**src/rtl/intersection_sequencer.sv**
```systemverilog
// Intersection sequencer: one FSM drives both the main-road and side-road
// lights, so the two roads can never show green or yellow at the same time.
// The main road rests on green. A latched side request starts a side phase,
// and that phase may have its green extended once.
// Light encoding: 0=off 1=red 2=yellow 3=green.
module intersection_sequencer #(
  parameter int TBASE = 6,  // side green base time; main minimum green is 2*TBASE
  parameter int TYEL  = 2,  // yellow time (>=1)
  parameter int TEXT  = 3,  // one-shot side green extension (>=1)
  parameter int TCLR  = 1,  // all-red clearance between phases (>=1)
  parameter int CW    = 5   // phase counter width, must hold 2*TBASE-1
) (
  input  logic       clk,
  input  logic       reset,       // asynchronous, active-low
  input  logic       sensor,
  output logic [1:0] main_light,
  output logic [1:0] side_light,
  output logic       side_req,
  output logic       phase_start
);

  typedef enum logic [2:0] {
    INIT = 3'd0,
    MG   = 3'd1,
    MY   = 3'd2,
    CR1  = 3'd3,
    SG   = 3'd4,
    SY   = 3'd5,
    CR2  = 3'd6
  } state_t;

  // Last count value of each timed state; a state lasting T exits at T-1.
  localparam logic [CW-1:0] MG_LAST   = CW'(2 * TBASE - 1);
  localparam logic [CW-1:0] BASE_LAST = CW'(TBASE - 1);
  localparam logic [CW-1:0] YEL_LAST  = CW'(TYEL - 1);
  localparam logic [CW-1:0] EXT_LAST  = CW'(TEXT - 1);
  localparam logic [CW-1:0] CLR_LAST  = CW'(TCLR - 1);

  localparam logic [1:0] L_OFF = 2'd0;
  localparam logic [1:0] L_RED = 2'd1;
  localparam logic [1:0] L_YEL = 2'd2;
  localparam logic [1:0] L_GRN = 2'd3;

  state_t        state;
  state_t        next_state;
  logic [CW-1:0] count;
  logic          ext_used;
  logic          restart;    // state entry (including SG re-entry): zero the count
  logic          ext_take;   // grant the single side green extension this edge
  logic          enter_sg;

  // Next-state decision from the registered state, phase count and request.
  always_comb begin
    // NOTE: every signal gets a default before the case so no latch is inferred.
    next_state = state;
    ext_take   = 1'b0;
    unique case (state)
      INIT: next_state = MG;
      MG:   if (count >= MG_LAST && side_req) next_state = MY;
      MY:   if (count == YEL_LAST) next_state = CR1;
      CR1:  if (count == CLR_LAST) next_state = SG;
      SG: begin
        if (!ext_used && count == BASE_LAST) begin
          if (sensor) ext_take   = 1'b1;
          else        next_state = SY;
        end else if (ext_used && count == EXT_LAST) begin
          next_state = SY;
        end
      end
      SY:   if (count == YEL_LAST) next_state = CR2;
      CR2:  if (count == CLR_LAST) next_state = MG;
      default: next_state = CR2;  // unused encoding: fall back to all-red clearance
    endcase
  end

  assign restart  = (next_state != state) || ext_take;
  assign enter_sg = (next_state == SG) && (state != SG);

  // State, phase counter, extension flag, request latch and entry pulse.
  always_ff @(posedge clk or negedge reset) begin
    if (!reset) begin
      state       <= INIT;
      count       <= '0;
      ext_used    <= 1'b0;
      side_req    <= 1'b0;
      phase_start <= 1'b0;
    end else begin
      // NOTE: non-blocking assignments so every register samples pre-edge values.
      state <= next_state;

      if (restart)                              count <= '0;
      else if (state == MG && count >= MG_LAST) count <= count;  // saturate at rest
      else                                      count <= count + CW'(1);

      if (enter_sg)      ext_used <= 1'b0;
      else if (ext_take) ext_used <= 1'b1;

      // Clearing on SG entry wins over a sensor set on the same edge.
      if (enter_sg)                     side_req <= 1'b0;
      else if (sensor && state != SG)   side_req <= 1'b1;

      phase_start <= restart;
    end
  end

  // Lights are decoded from the registered state only.
  always_comb begin
    main_light = L_RED;
    side_light = L_RED;
    unique case (state)
      INIT: begin main_light = L_OFF; side_light = L_OFF; end
      MG:   main_light = L_GRN;
      MY:   main_light = L_YEL;
      SG:   side_light = L_GRN;
      SY:   side_light = L_YEL;
      default: ;  // CR1, CR2 and unused encodings stay all-red
    endcase
  end

endmodule

```
**config.mk**
```make
export PLATFORM = ihp-sg13g2
export DESIGN_NAME = intersection_sequencer
export DESIGN_NICKNAME = d
export VERILOG_FILES = /design/src/rtl/intersection_sequencer.sv
export SDC_FILE = /design/constraint.sdc
export NUM_CORES = 1
export LEC_CHECK = 0
export BUFFER_PORTS_ARGS = -buffer_cell sg13g2_buf_2
export CAP_MARGIN = 20
export CORE_MARGIN = 22
export CORE_UTILIZATION = 25
export CTS_BUF_LIST = sg13g2_buf_4
export DETAILED_ROUTE_END_ITERATION = 10
export MAX_ROUTING_LAYER = Metal4
export PLACE_DENSITY_LB_ADDON = 0.3
export SLEW_MARGIN = 30
export SYNTH_ARGS = -nofsm -noshare
export SYNTH_HDL_FRONTEND = slang
export SYNTH_SLANG_ARGS = --single-unit
```
**constraint.sdc**
```tcl
create_clock -name clk -period 3.3 [get_ports clk]
set_input_delay 0.825 -clock clk [delete_from_list [all_inputs] [get_ports clk]]
set_output_delay 0.825 -clock clk [all_outputs]
set_load 0.05 [all_outputs]
```
# Yosys cells after proc, flatten, opt, wreduce, memory -nomap -nowiden
# Index checks and enable logic that the tools add are counted.
classes:
  addsub: 1
  order_cmp: 1
  n_eq_ne: 13
  mux: 20
  n_reduce_logical: 12
ops:
  columns: ["operator", "count"]
  rows:
  - ["$mux 3", 8]
  - ["$pmux 3 s7", 1]
  - ["$eq 3x3->1 const B", 4]
  - ["$pmux 2 s3", 2]
  - ["$mux 5", 2]
  - ["$mux 1", 7]
  - ["$eq 3x2->1 const B", 2]
  - ["$logic_and 1x1->1", 6]
  - ["$add 5x1->5 const B", 1]
  - ["$eq 5x1->1 const B", 1]
  - ["$eq 5x2->1 const B", 1]
  - ["$eq 5x3->1 const B", 1]
  - ["$ge 5x4->1 const B", 1]
  - ["$logic_not 5->1", 1]
  - ["$reduce_bool 2->1", 2]
  - ["$eq 3x1->1 const B", 1]
  - ["$logic_not 3->1", 1]
  - ["$ne 3x3->1", 1]
  - ["$ne 3x3->1 const B", 1]
  - ["$ne 2x2->1 const B", 1]
  - ["$logic_not 1->1", 1]
  - ["$logic_or 1x1->1", 1]
word_totals:
  regBits: 11
  inputBits: 3
  output_inout_bits: 6
  wordCells: 52

# Longest topological paths before layout
# Gate-level depths: netlist (run 1).
logic_depth:
  depth_word: 8
  mapped_depth: 6
  depth_no_buf: 5

# Worst setup path before layout (run 1)
# No wires, ideal clock.
synth_path:
  path_type: "flip-flop to output port"
  from: "reg state[0]"
  to: "out side_light[0]"
  arrival_ns: 0.958
  required_ns: 2.475
  slack_ns: 1.517
  path_stages_with_launch: 5
  path_buffers: 1
  cell_sequence: "dfrbpq_1 -> buf_8 -> inv_1 -> nand2_1 -> a21o_1"
synth_via:
  elab_chain_cells: 2
  elab_cells_between_ends: 4
  classes_between: "2 x eq/ne; 1 x mux; 1 x reduce/logical"
synth_rtl:
  columns: ["item", "line", "source"]
  rows:
  - ["from (decl)", "44", "state_t state;"]
  - ["from (signal assigned)", "89", "state <= next_state;"]
  - ["$eq 3x3->1 or $logic_not 3->1 (tied branches)", "110", "unique case (state)"]
  - ["$pmux 2 s3 *", "110", null]
  - ["to (decl)", "17", "output logic [1:0] side_light,"]
# Mark *: on every way between the ends. The rest lies on a longest branch, timed or not.

# Worst setup path after layout (run 1)
# Same ends and word-level chain as after synthesis.

==> results of run 1 <==
==> metrics by stage <==
step	hold WS [ns]	total power, mW	setup WS, ns	util	instance area, um^2
floorplan	0.302	0.551	1.52	-	1340
global placement	0.301	0.611	1.64	0.264	1380
detailed placement	0.304	0.612	1.59	0.264	1380
CTS	0.330	0.674	1.39	0.273	1430
global route	0.354	0.720	1.30	0.273	1430
finish	0.327	0.671	1.40	0.273	1430
==> final cells by class <==
type,instances,area share
Clock inverter,1,0.00381
Clock buffer,3,0.0305
Inverter,11,0.0419
Sequential cell,11,0.377
Multi-Input combinational cell,66,0.471
Timing Repair Buffer,13,0.0761
==> critical path, stage by stage (launching register included) <==
cell      delay [ns]
dfrbpq_1        0.20
buf_1           0.14
inv_1           0.17
nand2_1         0.12
a21o_1          0.14
buf_2           0.13
==> registers in the layout (all words and copies together) (netlist names) <==
name,flops
state,3
side_req,1
phase_start,1
ext_used,1
count,5
==> cell families after synthesis <==
| kind of cell | after synthesis | share of synthesized area |
|---|---|---|
| AND/OR/NAND/NOR | 40 | 0.301 |
| buffers and inverters | 15 | 0.0936 |
| AO/OA/AOI/OAI | 23 | 0.170 |
| flip-flops | 11 | 0.403 |
| XOR/XNOR | 3 | 0.0326 |
==> worst paths after layout <==
path | endpoint | cells past startpoint
worst min-delay path | side_req | 1
worst max register to register | phase_start | 6
worst min register to register | side_req | 1
max in group asynchronous | phase_start | 2
min in group asynchronous | count[2] | 1
worst max-delay path | side_light[0] | 5
==> per-layer routing <==
layer,share of wire,GRT usage,vias up,routed length (um)
Metal4,0.017,0,0,41
Metal3,0.40,0.0337,14,980
Metal1,-,-,363,-
Metal2,0.58,0.0734,309,1400
Metal5,0,-,-,0
==> power breakdown <==
group / internal [mW] / switching (mW)
sequential: 0.250 / 0.0313
clock: 0.0343 / 0.0275
combinational: 0.112 / 0.216
==> cells in the final DEF (no fill, tap or decap), types with 2 or more instances in the layout <==
cell / netlist / routed
nand2b_1: 2 / 2
buf_4: 0 / 3
a22oi_1: 4 / 4
nand3_1: 5 / 5
dfrbpq_1: 11 / 11
xnor2_1: 3 / 3
nor2_1: 3 / 3
nor4_2: 2 / 2
o21ai_1: 10 / 10
a21oi_1: 6 / 6
inv_1: 11 / 12
nor4_1: 3 / 3
nand2_1: 9 / 9
nor3_1: 4 / 4
nand4_1: 4 / 4
buf_1: 0 / 5
buf_2: 2 / 8
and3_1: 2 / 2
a21o_1: 3 / 3
and2_1: 2 / 2
==> synth_stat cells <==
cell	count
nor3_1	4
a22oi_1	4
inv_1	11
buf_2	2
nand3_1	5
and2_1	2
xnor2_1	3
or4_1	1
dfrbpq_1	11
a21o_1	3
nor2_1	3
o21ai_1	10
nand3b_1	1
nand4_1	4
nand2b_1	2
or4_2	1
or2_1	1
nor4_1	3
and3_1	2
a21oi_1	6
buf_8	2
nand2_1	9
nor4_2	2
==> metrics.csv, run 1 <==
metric,value,unit
kind of critical path,reg2out,
Ant. Diodes,0,
Die Ht,117,um
Max Buffers Root-to-Sink,2,
Min-Delay Startpoint,state[0],
TAP cells,0,
fillers,370,
Area Overhead vs Synth,6.92,%
GPL Wtd Cong,0.587,
Worst slew margin,0.877,
crit path time final,1.90,ns
syn_area_per_cell,14.5,um^2
Starting Density,0.255,
pwr dens,470,mW/mm^2
post-synthesis sequential area ratio,0.403,
row cnt,19,
worst hold path type,reg2reg,
number of warning messages in the yosys log,1,
final number of max-transition violations,0,
initial antenna violation count,0,
die area,0.0137,mm^2
final hold vios,0,
port bufs,8,
pins over their fanout limit,0,
cell taking the most area after synthesis,dfrbpq_1,
drt pass-1 iters,4,
IO Count,9,
H-Tree Depth,1,
GRT Overall Usage,0.0355,
Wirelength per Cell,23.1,um
status,finished clean,
sequential cell area,539,um^2
post-synth cell types,23,
DR vias/cell,6.53,
Mapped Nets,95,
first-pass GRT wire length,4030,um
CTS Buf Count,3,
Finished Layout Cells,105,
Critical Path Source Type,register,
post-CTS setup buffers,0,
Clock Skew,0.00441,ns
DP Cell Count,101,
Synth top area share,0.403,
final setup fails,0,
upper clock frequency limit,525,MHz
synth top area cells,"dfrbpq_1 40%, o21ai_1 6.8%, nand2_1 4.9%",
Final nets,109,
critical path required time,2.47,ns
clock latency on the worst-skew pair,0.17,ns
number of global-route vias before repair,664,
largest net degree at the start of global routing,9,
post-route ant nets,0,
Pleak,241,nW
Die X,117,um
reg2reg setup slack,1.95,ns
root buf cell,buf_4,
CTS tree,built,
"flops & latches, synth",11,
Critical Path Sink Type,output pin,
Syn Inst Count,92,
Max-cap violations,0,
Synth Cell Area,0.00134,mm^2
Worst EP arrival,1.08,ns
dpl hpwl,1920,um
CTS sink count,11,
Crit. Startpoint,state[0],
Max rail drop VDD,0.00125,V
DR vias,686,
global route overflow,0,
Critical R2R Launch,count[0],
fin crit share,0.577,
area of the multi-input gates,673,um^2
ratio of cells with drive above 1 in the final layout,0.133,
Iteration-0 DRC Markers,42,
"Hold-fix buffers, CTS",0,
DRC violations left,0,
clock-pin slew on the worst setup and hold paths,0.04,ns
unrepaired setup endpoints after global routing,no,
Post-CTS Resized,0,
CP Max Fanout,8,
Worst Tran Pin Value,0.309,ns
TNS Setup,0,ns
DRT Wirelength,2420,um
Core Region,0.00524,mm^2
(Power assumes the default switching activity.)
==> run 2, diff against run 1 <==
==> constraint.sdc (replaced) <==
create_clock -name clk -period 1.65 [get_ports clk]
set_input_delay 0.4125 -clock clk [delete_from_list [all_inputs] [get_ports clk]]
set_output_delay 0.4125 -clock clk [all_outputs]
set_load 0.05 [all_outputs]
==> run 2 against run 1 <==
Critical endpoint unchanged. Largest cell class unchanged. Clock-buffer cell count did not move. Final area is 0.51% higher. Combinational power grew 95%. Flip-flop and latch count unchanged. Routed wire length rose by 2.3%. Via count rose by 3.1%. Setup slack worse by 1.1 ns. Critical path depth decreased by 1. Largest power group unchanged. First-iteration DRC count up 29%.
==> metrics.csv, run 2 (same netlist as run 1, synthesis figures left out) <==
metric,value,unit
clock latency on the worst-skew pair,0.17,ns
DP Area,0.00139,mm^2
Ant. Diodes,0,
CTS sink count,11,
Area Overhead vs Synth,7.46,%
fin crit share,0.835,
upper clock frequency limit,726,MHz
DRC violations left,0,
final hold vios,0,
max FFs per register,5,
DR vias,707,
number of global-route vias before repair,697,
most frequent cells in the layout,"12 x inv_1, 11 x dfrbpq_1, 10 x o21ai_1",
DR WL Metal3,1000,um
port bufs,8,
Wirelength per Cell,23.4,um
Starting Density,0.255,
Max-cap violations,0,
DP Worst Slack,0.383,ns
GRT Overall Usage,0.0372,
H-Tree Depth,1,
dpl hpwl,1950,um
largest net degree at the start of global routing,9,
die area,0.0137,mm^2
Iteration-0 DRC Markers,54,
final core utilization,0.274,
critical path required time,1.24,ns
CP Max Fanout,8,
register share of total power,0.429,
root buf cell,buf_4,
Metal4 WL,52,um
ratio of cells with drive above 1 in the final layout,0.132,
Max Used Layer,Metal4,
first-pass GRT wire length,4200,um
Core Region,0.00524,mm^2
unrepaired setup endpoints after global routing,no,
IO Count,9,
Die X,117,um
Critical Path Sink Type,output pin,
initial antenna violation count,0,
"Worst Setup Slack, final",0.272,ns
clock-pin slew on the worst setup and hold paths,0.05,ns
largest reg by FF count,count,
TAP cells,0,
Worst slew margin,0.880,
Final nets,110,
row cnt,19,
combinational fraction of design power,0.475,
Clock Skew,0.00417,ns
DRT Wirelength,2480,um
cell area after layout,0.00144,mm^2
post-CTS setup buffers,0,
Worst Tran Pin Value,0.300,ns
post-route ant nets,0,
clock power share,0.096,
CTS tree,built,
Metal2 WL,1420,um
Die Ht,117,um
"most common cell after layout, fill and taps aside",inv_1,
DP Cell Count,102,
Pleak,241,nW
pwr dens,939,mW/mm^2
Regs by FF count,"count x5, state x3",
final number of max-transition violations,0,
global route overflow,0,
fillers,367,
pins over their fanout limit,0,
crit path time final,1.38,ns
GPL Wtd Cong,0.585,
Critical Path Source Type,register,
final setup fails,0,
Finished Layout Cells,106,
status,finished clean,
Worst EP arrival,0.97,ns
DR vias/cell,6.67,
Sw Ratio,0.413,
Max Buffers Root-to-Sink,2,
Internal Power,0.792,mW
CTS Buf Count,3,
"Hold-fix buffers, CTS",0,
drt pass-1 iters,4,
TNS Setup,0,ns
Max rail drop VDD,0.00313,V
Post-CTS Resized,0,
worst hold path type,reg2reg,
net load switching power,0.557,mW
kind of critical path,reg2out,
-- run 2: final cells by class --
cell class / instances / area (um^2) / share of cell area
Clock buffer: 3 / 43.5 / 0.0303
Clock inverter: 1 / 5.44 / 0.00379
Inverter: 11 / 59.9 / 0.0417
Multi-Input combinational cell: 66 / 673 / 0.468
Sequential cell: 11 / 539 / 0.375
Timing Repair Buffer: 14 / 116 / 0.0808
-- run 2: worst max-delay path, cell delays in order, from the launching register on --
cell and delay, ns:
dfrbpq_1 0.24, inv_1 0.17, nand2_1 0.12, a21o_1 0.14
buf_2 0.13
-- run 2: final timing paths --
check | from | endpoint | slack, ns | depth (start not counted)
min in group asynchronous | reset | count[2] | 0.47 | 1
worst min register to register | side_req | side_req | 0.34 | 2
max in group asynchronous | reset | state[1] | 0.94 | 2
worst min-delay path | side_req | side_req | 0.34 | 2
worst max register to register | count[4] | count[2] | 0.36 | 5
worst max-delay path | state[0] | side_light[0] | 0.27 | 4
-- run 2: per-stage QoR --
step | hold WS [ns] | power [mW]
6_report | 0.341 | 1.35
5_1_grt | 0.375 | 1.44
4_1_cts | 0.344 | 1.35
3_5_place_dp | 0.332 | 1.22
3_3_place_gp | 0.322 | 1.23
2_1_floorplan | 0.302 | 1.10
-- run 2: per-layer routing --
metal,vias up,track usage
Metal1,365,-
Metal2,326,0.0741
Metal3,16,0.0374
Metal4,0,0
Metal5,-,-
-- run 2: power groups by stage --
stage	clock [mW]	combinational, mW	sequential, mW
3_5_place_dp	0	0.640	0.584
2_1_floorplan	0	0.534	0.567
4_1_cts	0.131	0.643	0.580
6_report	0.129	0.641	0.579
5_1_grt	0.139	0.712	0.593
3_3_place_gp	0	0.640	0.586
